==> src/rtl/instruction_fetch.sv <==
// ---------------------------------------------------------------------------
// instruction_fetch
//   Fetch stage in front of a one-cycle-latency synchronous instruction
//   memory. It issues sequential word addresses, captures the returning data
//   into a registered output (insn/insn_pc/insn_valid), and absorbs
//   decode-stage back-pressure with a one-entry skid buffer. This keeps
//   instructions in strict address order with none lost or duplicated.
//   A redirect restarts fetch at a new target and discards everything in flight.
//
// Ports
//   clock        : single clock, rising-edge
//   reset        : asynchronous, active-high
//   imem_addr    : word address presented to instruction memory
//   imem_rden    : read-issue strobe
//   imem_q       : memory data for the address issued one cycle earlier
//   stall        : decode cannot accept insn this cycle
//   redirect     : branch/jump redirect request
//   redirect_pc  : redirect target
//   insn         : registered instruction word
//   insn_pc      : address of insn
//   insn_valid   : insn/insn_pc hold a live instruction
// ---------------------------------------------------------------------------
module instruction_fetch #(
  parameter int                 ADDR_W   = 12,
  parameter logic [ADDR_W-1:0]  RESET_PC = '0
) (
  input  logic              clock,
  input  logic              reset,
  output logic [ADDR_W-1:0] imem_addr,
  output logic              imem_rden,
  input  logic [31:0]       imem_q,
  input  logic              stall,
  input  logic              redirect,
  input  logic [ADDR_W-1:0] redirect_pc,
  output logic [31:0]       insn,
  output logic [ADDR_W-1:0] insn_pc,
  output logic              insn_valid
);

  localparam logic [ADDR_W-1:0] PC_ONE = {{(ADDR_W-1){1'b0}}, 1'b1};

  typedef enum logic [1:0] {
    IDLE = 2'd0,
    RUN  = 2'd1,
    FULL = 2'd2
  } state_t;

  state_t            state_q,       state_d;
  logic [ADDR_W-1:0] fetch_pc_q,    fetch_pc_d;
  logic              inflight_q,    inflight_d;
  logic [ADDR_W-1:0] inflight_pc_q, inflight_pc_d;
  logic [31:0]       skid_word_q,   skid_word_d;
  logic [ADDR_W-1:0] skid_pc_q,     skid_pc_d;
  logic              skid_full_q,   skid_full_d;
  logic [31:0]       insn_q,        insn_d;
  logic [ADDR_W-1:0] insn_pc_q,     insn_pc_d;
  logic              insn_valid_q,  insn_valid_d;
  logic              load_s;
  logic              issue_s;

  // Next-state, skid/output steering and memory issue.
  always_comb begin
    state_d       = state_q;
    fetch_pc_d    = fetch_pc_q;
    inflight_d    = 1'b0;
    inflight_pc_d = inflight_pc_q;
    skid_word_d   = skid_word_q;
    skid_pc_d     = skid_pc_q;
    skid_full_d   = skid_full_q;
    insn_d        = insn_q;
    insn_pc_d     = insn_pc_q;
    insn_valid_d  = insn_valid_q;
    issue_s       = 1'b0;
    imem_addr     = fetch_pc_q;
    // Output register may advance when decode takes the current word or
    // when there is nothing live in it.
    load_s        = !stall || !insn_valid_q;

    if (redirect) begin
      // Redirect beats stall: drop returning data, skid and output, and
      // issue the target immediately.
      issue_s       = 1'b1;
      imem_addr     = redirect_pc;
      fetch_pc_d    = redirect_pc + PC_ONE;
      inflight_d    = 1'b1;
      inflight_pc_d = redirect_pc;
      skid_full_d   = 1'b0;
      insn_valid_d  = 1'b0;
      state_d       = RUN;
    end else begin
      case (state_q)
        IDLE: begin
          state_d = RUN;
        end
        RUN, FULL: begin
          // Holding off issue while stalled with data already in flight
          // guarantees the skid never has to take a second word.
          issue_s = (state_q == RUN) && !(stall && insn_valid_q && inflight_q);

          if (load_s) begin
            if (skid_full_q) begin
              insn_d       = skid_word_q;
              insn_pc_d    = skid_pc_q;
              insn_valid_d = 1'b1;
              if (inflight_q) begin
                skid_word_d = imem_q;
                skid_pc_d   = inflight_pc_q;
              end else begin
                skid_full_d = 1'b0;
                state_d     = RUN;
              end
            end else if (inflight_q) begin
              insn_d       = imem_q;
              insn_pc_d    = inflight_pc_q;
              insn_valid_d = 1'b1;
            end else begin
              insn_valid_d = 1'b0;
            end
          end else if (inflight_q) begin
            skid_word_d = imem_q;
            skid_pc_d   = inflight_pc_q;
            skid_full_d = 1'b1;
            state_d     = FULL;
          end else begin
            state_d = state_q;
          end

          if (issue_s) begin
            imem_addr     = fetch_pc_q;
            fetch_pc_d    = fetch_pc_q + PC_ONE;
            inflight_d    = 1'b1;
            inflight_pc_d = fetch_pc_q;
          end else begin
            inflight_d = 1'b0;
          end
        end
        default: begin
          state_d = IDLE;
        end
      endcase
    end

    imem_rden = issue_s;
    // Memory interface is quiet and parked at RESET_PC while in reset.
    if (reset) begin
      imem_rden = 1'b0;
      imem_addr = RESET_PC;
    end else begin
      imem_rden = issue_s;
    end
  end

  // State, fetch pointer, in-flight tracking, skid and output registers.
  always_ff @(posedge clock or posedge reset) begin
    if (reset) begin
      state_q       <= IDLE;
      fetch_pc_q    <= RESET_PC;
      inflight_q    <= 1'b0;
      inflight_pc_q <= '0;
      skid_word_q   <= 32'h0000_0000;
      skid_pc_q     <= '0;
      skid_full_q   <= 1'b0;
      insn_q        <= 32'h0000_0000;
      insn_pc_q     <= '0;
      insn_valid_q  <= 1'b0;
    end else begin
      state_q       <= state_d;
      fetch_pc_q    <= fetch_pc_d;
      inflight_q    <= inflight_d;
      inflight_pc_q <= inflight_pc_d;
      skid_word_q   <= skid_word_d;
      skid_pc_q     <= skid_pc_d;
      skid_full_q   <= skid_full_d;
      insn_q        <= insn_d;
      insn_pc_q     <= insn_pc_d;
      insn_valid_q  <= insn_valid_d;
    end
  end

  assign insn       = insn_q;
  assign insn_pc    = insn_pc_q;
  assign insn_valid = insn_valid_q;

endmodule
==> config.mk <==
export PLATFORM = ihp-sg13g2
export DESIGN_NAME = instruction_fetch
export DESIGN_NICKNAME = d
export VERILOG_FILES = /design/src/rtl/instruction_fetch.sv
export SDC_FILE = /design/constraint.sdc
export NUM_CORES = 1
export LEC_CHECK = 0
export BUFFER_PORTS_ARGS = -buffer_cell sg13g2_buf_2
export CAP_MARGIN = 40
export CORE_ASPECT_RATIO = 1.5
export CORE_MARGIN = 25
export CORE_UTILIZATION = 56
export DETAILED_ROUTE_END_ITERATION = 8
export PLACE_DENSITY = 0.87
export SETUP_SLACK_MARGIN = 0.05
export SLEW_MARGIN = 20
export SYNTH_ARGS = -nofsm -noshare
export SYNTH_HDL_FRONTEND = slang
export SYNTH_SLANG_ARGS = --single-unit
export TNS_END_PERCENT = 10
==> constraint.sdc <==
create_clock -name clock -period 3.5 [get_ports clock]
set_clock_uncertainty 0.15 [all_clocks]
set_input_delay 0.35 -clock clock [delete_from_list [all_inputs] [get_ports clock]]
set_output_delay 0.35 -clock clock [all_outputs]
set_load 0.03 [all_outputs]
======== Yosys cells after proc, flatten, opt, wreduce, memory -nomap -nowiden ========
Index checks and enable logic that the tools add are counted.
W data, S select, Z words.
word-level totals
  output and inout port bits .............. 58
  flip-flop bits (word level) ............. 117
  word-level logic and storage cells ...... 79
operators by class
  add/sub/neg operators ................... 2
  reductions and logical operators ........ 20
  mux-type cells .......................... 40
  bitwise logic cells ..................... 1
  equal/unequal tests ..................... 6
operator list
  operator                 number
  $mux W32                 5
  $mux W12                 13
  $add A12 B1 Y12 const B  2
  $mux W1                  16
  $ne A4 B4 Y1 const B     3
  $mux W2                  5
  $reduce_bool A2 Y1       4
  $reduce_and A2 Y1        3
  $reduce_and A3 Y1        2
  $pmux W2 S2              1
  $reduce_and A4 Y1        1
  $logic_and A1 B1 Y1      3
  $logic_not A1 Y1         3
  $reduce_bool A3 Y1       1
  $eq A2 B1 Y1 const B     1
  $eq A2 B2 Y1 const B     1
  $logic_not A2 Y1         1
  $ne A2 B2 Y1 const B     1
  $reduce_or A2 Y1         1
  $logic_or A1 B1 Y1       1
  $not A1 Y1               1

======== Logic depth before layout (Yosys ltp) ========
Gate-level depths: netlist of run 1.
  word-level depth ........................ 7
  mapped depth ............................ 9
  mapped depth without buffers ............ 6

======== Worst setup path before layout of run 1 ========
OpenSTA, ideal clock, no wires.
  path type ............................... input to output
  start point ............................. input port reset
  end point ............................... output port imem_addr[3]
  slack ................................... 0.534 ns
  stages on the path ...................... 2
  arrival time ............................ 2.466 ns
  path through ............................ inv_1 > and2_1
on the way
  cells in the longest elaborated chain, start to end .. 1
ends and longest elaborated chain
  item                RTL line  text
  start: declaration  28        input logic reset,
  $mux W12            145       if (reset) begin
  end: declaration    29        output logic [ADDR_W-1:0] imem_addr,
Every way passes these cells.

======== Final worst setup path of run 1 ========
  start point ............................. register state_q[1]
  end point ............................... register skid_word_q[9]
on the way
  cells in the longest elaborated chain, start to end .. 3
  elaborated cells on any way between the ends .. 4
ends and longest elaborated chain
  item                                          RTL line  text
  start: declaration                            48        state_t state_q, state_d;
  start signal: assignment                      167       state_q <= state_d;
  $eq A2 B1 Y1 or $eq A2 B2 Y1 (tied branches)  91        case (state_q)
  $reduce_or A2 Y1 *                            91
  $reduce_and A3 Y1 (no source line) *          -
  end signal: assignment                        171       skid_word_q <= skid_word_d;
  end: declaration                              52        logic [31:0] skid_word_q, skid_word_d;
Every way passes the cells marked *; elsewhere a longest branch is shown, timed or not.
A chain may end at the register's enable or synchronous reset.

==> results of run 1 <==
-- logic make-up after synthesis --
kind of cell	after synthesis
compound gates	140
mux	57
flops	117
simple gates	183
xor+xnor	14
buf+inv	48
-- flip-flops by register name, summed over array words and instances (netlist names) --
name and count:
insn 32, skid_word_q 32, fetch_pc_q 12, inflight_pc_q 12, insn_pc 12, skid_pc_q 12, state_q 2, inflight_q 1
insn_valid 1, skid_full_q 1
-- per-stage QoR --
stage,setup WS [ns],hold WS (ns)
2_1_floorplan,0.534,0.112
3_3_place_gp,1.45,0.126
3_5_place_dp,1.35,0.143
4_1_cts,1.43,0.0156
5_1_grt,1.23,0.0114
6_report,1.45,0.0341
-- power by group through the flow --
stage / registers (W) / logic [W] / clock network (W)
3_3_place_gp: 0.00277 / 0.00118 / 0
4_1_cts: 0.00279 / 0.00124 / 0.00190
3_5_place_dp: 0.00279 / 0.00121 / 0
6_report: 0.00279 / 0.00123 / 0.00189
5_1_grt: 0.00283 / 0.00134 / 0.00197
2_1_floorplan: 0.00297 / 0.000598 / 0
-- layout by cell type (no fill, tap or decap), types with 3 or more instances in the layout --
| cell type | instances |
|---|---|
| dfrbpq_1 | 117 |
| a21oi_1 | 111 |
| buf_2 | 106 |
| buf_1 | 66 |
| nor2_1 | 58 |
| mux2_1 | 57 |
| nor2b_1 | 49 |
| buf_8 | 33 |
| nand2_1 | 25 |
| o21ai_1 | 24 |
| inv_1 | 18 |
| nand2b_1 | 17 |
| buf_16 | 16 |
| and2_1 | 14 |
| xnor2_1 | 8 |
| xor2_1 | 6 |
| nand3_1 | 5 |
| nand4_1 | 5 |
| nor3_1 | 3 |
-- layer usage --
| metal | up-vias | routed length (um) | track usage |
|---|---|---|---|
| Metal5 | - | 0 | 0 |
| Metal4 | 0 | 616 | 0 |
| Metal3 | 123 | 9000 | 0.121 |
| Metal2 | 2167 | 11500 | 0.226 |
| Metal1 | 2371 | - | - |
-- final cells by class --
class | instances | share of cell area
clock buffer | 49 | 0.117
sequential | 117 | 0.446
multi-input combinational | 394 | 0.317
clock inverter | 11 | 0.00466
timing repair buffer | 172 | 0.112
inverter | 7 | 0.00297
-- critical path: cells and delay by family (launching register included) --
kind                   cells  cell delay, ns
AND/OR/NAND/NOR            3            0.76
buffers and inverters      3            0.59
multiplexers               1            0.22
flip-flops                 1            0.20
-- path summary, 6_finish.rpt --
check / from / to / slack (ns)
setup / recovery: state_q[1] / skid_word_q[9] / 1.45
min in group asynchronous: reset / skid_word_q[18] / 0.39
setup reg to reg: state_q[1] / skid_word_q[9] / 1.45
max in group asynchronous: reset / insn_pc[8] / 2.10
hold reg to reg: fetch_pc_q[3] / fetch_pc_q[3] / 0.14
hold / removal: redirect_pc[0] / fetch_pc_q[0] / 0.03
==> metrics.txt, run 1 <==
Hold Path Class in -> reg; post-synthesis xor/xnor area fraction 0.0199; Slew Limit Fails 0; Initial Utilization 0.574; Sw Pwr 0.00147 W; compound-cell area share of the yosys netlist 0.126; vias per inst 6.21; max incr delay on CP 0.52 ns; status finished, violations left; Clock Power Share 0.319; Fin Setup TNS 0 ns; Sequential Power Share 0.472; Yosys reg bits 117; gr ovfl total 0; critical-path cell list inv_1 -> nor2_1 -> nor2b_1 -> nor3_1 -> buf_1 -> buf_1 -> mux2_1; clk buf depth 3; placeable core area 17800 um2; Seq. cell area 5730 um2; layout filler cell count 746; hold path cells 2; Detail Placement HPWL 15.4 mm; setup violators final 0; gr usage total 0.0834; Tcrit/Tclk final 0.587; R2R depth 7; CP Class reg -> reg; vias in the first global route 4733; critical path arrival 2.14 ns; failing checks max-fanout violations; DRC violations left 0; row count 43; share of layout cells above drive strength 1 0.209; Tightest Pin Transition 0.624 ns; Yosys top cell area share 0.562; Sw Share 0.249; Sink Count 117; Hold-fix buffers, CTS 0; Worst Path Required 3.59 ns; Setup Buffers After CTS 0; Finished Layout Cells 750; clock-pin slew on the worst setup and hold paths 0.02 ns; total power 0.00590 W; Max Clk Rate 487 MHz; first drt pass iteration count 4; Syn Nets 607; Synth Area per Inst 18.3 um2; area post-placement 11300 um2; pins over their fanout limit 1; Synth cell types 28; Die X 160 um; combinational share of power 0.209; largest cells by area after synthesis dfrbpq_1 (56%), mux2_1 (10%), a21oi_1 (9.9%); I/O pin total 106; Final nets 789; Mapped Cells 559; dpl cells 690; Primary FF master, synth dfrbpq_1; RSZ-0062 raised after global routing no; worst-path fanout max 8; global-route wire length before repair 32.7 mm; Final GP Congestion 0.570; Root Driver buf_8; final core occ 0.722; DRT iter0 DRCs 327; design area 12800 um2; DR vias 4661; CTS H-tree lvls 5; Die H 215 um; worst vdd ir 0.00784 V; maxcap violations 0; CTS tree done; ant diodes 0; area occupied by multi-input gates 4070 um2; die area 34500 um2; crit path time final 2.05 ns; mux share of post-synthesis cell area 0.101; cell with the most instances after synthesis dfrbpq_1; Critical Path End Type flip-flop; TritonCTS buffer count 49; CTS resizes 0; list of most frequent post-synthesis cells dfrbpq_1 (117), a21oi_1 (111), nor2_1 (58), mux2_1 (57), nor2b_1 (49); final number of hold-violating endpoints 0; initial antenna violation count 0; combinational family with the most area after synthesis simple AND/OR/NAND/NOR gates; Leak 421 nW; Synth Cell Area 10200 um2; largest net degree at the start of global routing 17; Layout area overhead 25.9%; Routed WL 21.1 mm; critical path's most frequent cell buf_1; Yosys Warn Count 1; power density cells 460 nW/um2; slowest CP cell nor3_1; tap cells 0; normalized max-slew margin 0.751; average wire per standard cell 28.1 um; Port Buf Inserts 105; post-synth top area cell dfrbpq_1; post-synthesis simple-gate area fraction 0.152; P_int 0.00443 W; crit start category flip-flop; Skew-Pair Late Insertion Delay 0.36 ns; Seq/Total Area, Yosys 0.562; Post-DRT Antenna Nets 0
(Power assumes the default switching activity.)
==> run 2: changes to the inputs <==
- ABC_AREA: default -> 1
- CORE_UTILIZATION: 56 -> 50
- PLACE_DENSITY: 0.87 -> 0.82
- clock period: 3.5 -> 1.7 ns (I/O delays scaled with it)
==> run 2 against run 1 <==
The flow still finishes with violations (max-fanout violations); utilization down 3.5 points; synthesized cell count increased by 3.8%; sequential share of layout area fell by 1.5 points; clock power is 100% higher; first-iteration DRC count is 28% lower; die area grew 5.8%; sequential power up 110%; worst hold slack worse by 0.0071 ns; area after synthesis down 3.6%.
==> metrics.txt, run 2 <==
Routed WL 21.0 mm; Final nets 870; crit start category input pin; cell with the most instances after synthesis nand2_1; Die X 165 um; critical path arrival 1.26 ns; Initial Utilization 0.508; largest delay contributor family on the critical path buffers and inverters; pins over their fanout limit 1; Leak 504 nW; post-synthesis xor/xnor area fraction 0.00148; Mapped Cells 580; Worst Path Required 1.38 ns; worst vdd ir 0.0181 V; Synth cell types 21; ant diodes 0; share of layout cells above drive strength 1 0.197; normalized max-slew margin 0.892; crit path time final 1.58 ns; largest net degree at the start of global routing 17; Slew Limit Fails 0; vias in the first global route 4792; Primary FF master, synth dfrbpq_1; Max Clk Rate 632 MHz; Fin Setup TNS 0 ns; CP bufs+invs 4; worst-path fanout max 6; Yosys Warn Count 1; Hold Path Class in -> reg; TritonCTS buffer count 49; global-route wire length before repair 32.9 mm; final number of hold-violating endpoints 0; status finished, violations left; Sink Count 117; placeable core area 19400 um2; Final GP Congestion 0.572; Port Buf Inserts 105; failing checks max-fanout violations; CP Class in -> out; Detail Placement HPWL 14.6 mm; gr busiest metal Metal2; list of most frequent post-synthesis cells nand2_1 (131), dfrbpq_1 (117), o21ai_1 (112), inv_1 (72), mux2_1 (44); Critical Path End Type output pin; RSZ-0062 raised after global routing yes; Seq/Total Area, Yosys 0.583; power density cells 974 nW/um2; mux share of post-synthesis cell area 0.0811; first drt pass iteration count 4; post-synthesis simple-gate area fraction 0.143; Setup Buffers After CTS 0; CTS H-tree lvls 5; commonest cells after routing, fill and taps aside nand2_1 (131), dfrbpq_1 (117), o21ai_1 (112); DRT iter0 DRCs 237; slowest CP cell dlygate4sd3_1; GRT Metal3 Usage 0.110; DRC violations left 0; Post-DRT Antenna Nets 0; routing usage on Metal4 0.00387; I/O pin total 106; post-synth top area cell dfrbpq_1; commonest non-fill, non-tap cell in the layout nand2_1; largest cells by area after synthesis dfrbpq_1 (58%), o21ai_1 (10%), nand2_1 (9.7%); initial antenna violation count 0; average wire per standard cell 25.3 um; Layout area overhead 35.1%; clk buf depth 3; combinational family with the most area after synthesis simple AND/OR/NAND/NOR gates; die area 36500 um2; CTS tree done; Yosys top cell area share 0.583; row count 45; max incr delay on CP 0.34 ns; setup violators final 0; tap cells 0; Synth Cell Area 9840 um2; vias per inst 5.73; clock-pin slew on the worst setup and hold paths 0.02 ns; Yosys reg bits 117; critical-path cell list dlygate4sd3_1 -> buf_2 -> nand2_1 -> nor2_2 -> nor3_2 -> nor2_1 -> buf_1 -> nor2_1 -> buf_2; gr ovfl total 0; Skew-Pair Late Insertion Delay 0.36 ns; Root Driver buf_8; Metal2 Track Usage GR 0.219; design area 13300 um2; compound-cell area share of the yosys netlist 0.117; Synth Area per Inst 17.0 um2; maxcap violations 0; DR vias 4759; Die H 222 um; Tcrit/Tclk final 0.930; Tightest Pin Transition 0.271 ns; area post-placement 11100 um2; Syn Nets 628; gr usage total 0.0800
-- run 2: per-stage QoR --
stage | util | setup slack [ns] | hold slack [ns] | total power, W | cells
2_1_floorplan | - | 0.277 | 0.118 | 0.00793 | 580
3_3_place_gp | 0.571 | 0.172 | 0.128 | 0.00885 | 730
3_5_place_dp | 0.571 | 0.103 | 0.131 | 0.00899 | 730
4_1_cts | 0.687 | 0.0844 | 0.00957 | 0.0130 | 831
5_1_grt | 0.687 | 0.0205 | 0.0338 | 0.0135 | 831
6_report | 0.687 | 0.119 | 0.0270 | 0.0129 | 831
-- run 2: cells by family (layout without fill, tap and decap cells) --
| group | Yosys count | in the layout |
|---|---|---|
| compound gates | 126 | 126 |
| flops | 117 | 117 |
| buf+inv | 107 | 358 |
| mux | 44 | 44 |
| simple gates | 185 | 185 |
| xor+xnor | 1 | 1 |
-- run 2: timing repair --
item / 4_1_cts / 5_1_grt
gates resized for setup: 1 / 2
hold endpoints to repair: 74 / 0
endpoints found under the setup margin: 1 / 7
pin swaps: 0 / 2
hold buffers: 41 / 0
-- run 2: final cells by class --
| type | count | area (um2) |
|---|---|---|
| Inverter | 73 | 415 |
| Sequential cell | 117 | 5730 |
| Clock buffer | 49 | 1500 |
| Fill cell | 834 | 6050 |
| Timing Repair Buffer | 225 | 2200 |
| Clock inverter | 11 | 59.9 |
| Multi-Input combinational cell | 356 | 3380 |
-- run 2: power by group --
part	switching [W]	total, W	internal [W]
Clock	0.00106	0.00386	0.00280
Sequential	0.000440	0.00595	0.00551
Combinational	0.00183	0.00314	0.00130
-- run 2: worst paths after layout --
kind / startpoint / to / slack [ns] / cells past startpoint
setup / recovery: stall / imem_rden / 0.12 / 9
hold / removal: redirect_pc[1] / inflight_pc_q[1] / 0.03 / 5
setup reg to reg: insn_valid / inflight_pc_q[2] / 0.23 / 9
hold reg to reg: inflight_pc_q[9] / inflight_pc_q[9] / 0.14 / 2
max in group asynchronous: reset / insn[2] / 0.94 / 4
min in group asynchronous: reset / skid_pc_q[6] / 0.12 / 3
-- run 2: layer usage --
layer | wire (um) | up-vias
Metal1 | - | 2480
Metal2 | 11800 | 2141
Metal3 | 8340 | 138
Metal4 | 858 | 0
Metal5 | 0 | -
-- run 2: tightest hold or removal path, delay by kind of cell --
kind	cells	cell delay [ns]
AO/OA/AOI/OAI	1	0.06
buffers and inverters	2	0.14
AND/OR/NAND/NOR	2	0.12
==> run 3: changes to the inputs <==
- BUFFER_PORTS_ARGS: -buffer_cell sg13g2_buf_2 -> -buffer_cell sg13g2_buf_4
==> run 3 against run 2 <==
The flow still finishes with violations (max-fanout violations); wire length rose by 6.5%; flip-flop and latch count did not move; non-clock buffer count rose by 3; count of clock-buffer cells in the layout did not move; worst hold slack got worse by 0.014 ns; largest power group unchanged; highest routed layer unchanged.
==> metrics.txt, run 3 (synthesis gave the netlist of run 2 again) <==
status finished, violations left; failing checks max-fanout violations; final number of hold-violating endpoints 0; Root Driver buf_8; Routed WL 22.4 mm; Port Buf Inserts 105; dpl cells 731; Sw Pwr 0.00348 W; die area 36500 um2; initial antenna violation count 0; total power 0.0134 W; share of layout cells above drive strength 1 0.213; DRC violations left 0; maxcap violations 0; Slew Limit Fails 0; normalized max-slew margin 0.866; max incr delay on CP 0.20 ns; placeable core area 19400 um2; clock-pin slew on the worst setup and hold paths 0.02 ns; tap cells 0; Clock Power Share 0.292; combinational share of power 0.262; Sw Share 0.260; Detail Placement HPWL 15.0 mm; critical path arrival 1.23 ns; Tightest Pin Transition 0.336 ns; DRT iter0 DRCs 261; Metal3 WL 8.86 mm; CP Class reg -> out; I/O pin total 106; row count 45; Sequential Power Share 0.445; crit start category flip-flop; global-route wire length before repair 34.6 mm; DRT Metal2 WL 12.4 mm; flop-to-flop setup slack 0.20 ns; Worst Hold Launch redirect_pc[7]; Die X 165 um; RSZ-0062 raised after global routing no; CTS H-tree lvls 5; Final GP Congestion 0.575; Critical Path End Type output pin; power density cells 961 nW/um2; TritonCTS buffer count 49; reg2reg end insn[24]; Final nets 873; Metal4 wire length 1.15 mm; setup violators final 0; largest net degree at the start of global routing 17; Die H 222 um; crit path time final 1.55 ns; hold path cells 3; first drt pass iteration count 5; Max Clk Rate 645 MHz; final core occ 0.722; highest routed layer Metal4; vias per inst 5.85; Hold Path Class in -> reg; Skew-Pair Late Insertion Delay 0.36 ns; layout filler cell count 787; critical-path cell list nand2_2 -> nor2_2 -> nor3_2 -> nor2_1 -> buf_1 -> nor2_1 -> buf_4; worst r2r src skid_full_q; worst vdd ir 0.0106 V; worst-path fanout max 6; Worst Path Required 1.38 ns; P_int 0.00994 W; gr usage total 0.0857; CTS tree done; average wire per standard cell 26.9 um; clk buf depth 3; CP startpoint insn_valid; DR vias 4880; commonest non-fill, non-tap cell in the layout nand2_1; CP bufs+invs 2; critical path's most frequent cell nor2_1; Initial Utilization 0.508; Post-DRT Antenna Nets 0; pins over their fanout limit 1; Hold WS 0.0131 ns; largest delay contributor family on the critical path simple AND/OR/NAND/NOR gates; R2R depth 7; Finished Layout Cells 834; Tcrit/Tclk final 0.912; Sink Count 117; commonest cells after routing, fill and taps aside nand2_1 (130), dfrbpq_1 (117), o21ai_1 (112); Leak 482 nW; Hold EP inflight_pc_q[7]; gr ovfl total 0; Fin Setup TNS 0 ns; vias in the first global route 4937; slowest CP cell dfrbpq_1; ant diodes 0; Layout area overhead 42.0%
run 3: power groups by stage:
stage	logic (W)	clock network (W)	registers, W
final	0.00352	0.00392	0.00598
after global routing	0.00383	0.00408	0.00608
after CTS	0.00348	0.00392	0.00597
after detailed placement	0.00336	0	0.00599
after global placement	0.00325	0	0.00595
after floorplan	0.00162	0	0.00631
run 3: per-stage QoR:
stage,cell area [um2],setup WS (ns)
after floorplan,9840,0.277
after global placement,11700,0.202
after detailed placement,11700,0.139
after CTS,13900,0.0763
after global routing,14000,0.0518
final,14000,0.150
run 3: what timing repair did:
action	4_1_cts	5_1_grt
hold buffers	42	1
resized for setup	0	3
setup endpoints to repair	0	5
endpoints found under the hold margin	73	1
setup buffers	0	1
run 3: layout make-up:
| type | instances | area, um2 | share of cell area |
|---|---|---|---|
| Clock inverter | 11 | 59.9 | 0.00429 |
| Clock buffer | 49 | 1500 | 0.108 |
| Sequential cell | 117 | 5730 | 0.410 |
| Inverter | 73 | 415 | 0.0297 |
| Timing Repair Buffer | 228 | 2880 | 0.206 |
| Multi-Input combinational cell | 356 | 3390 | 0.242 |
run 3: how the worst max path moves through the flow:
stage	to	slack, ns	cells past startpoint
after global routing	imem_rden	0.05	7
after detailed placement	fetch_pc_q[11]	0.14	11
after CTS	imem_rden	0.08	7
after global placement	fetch_pc_q[8]	0.20	11
after floorplan	imem_rden	0.28	7
final	imem_rden	0.15	7
run 3: per-layer routing:
metal | GRT usage | up-vias
Metal1 | - | 2470
Metal4 | 0.00474 | 0
Metal2 | 0.231 | 2230
Metal5 | 0 | -
Metal3 | 0.119 | 180
run 3: worst min-delay path: cells and delay by family:
kind / cells / cell delay, ns
AOI/OAI and AO/OA: 2 / 0.23
buffers and inverters: 1 / 0.06
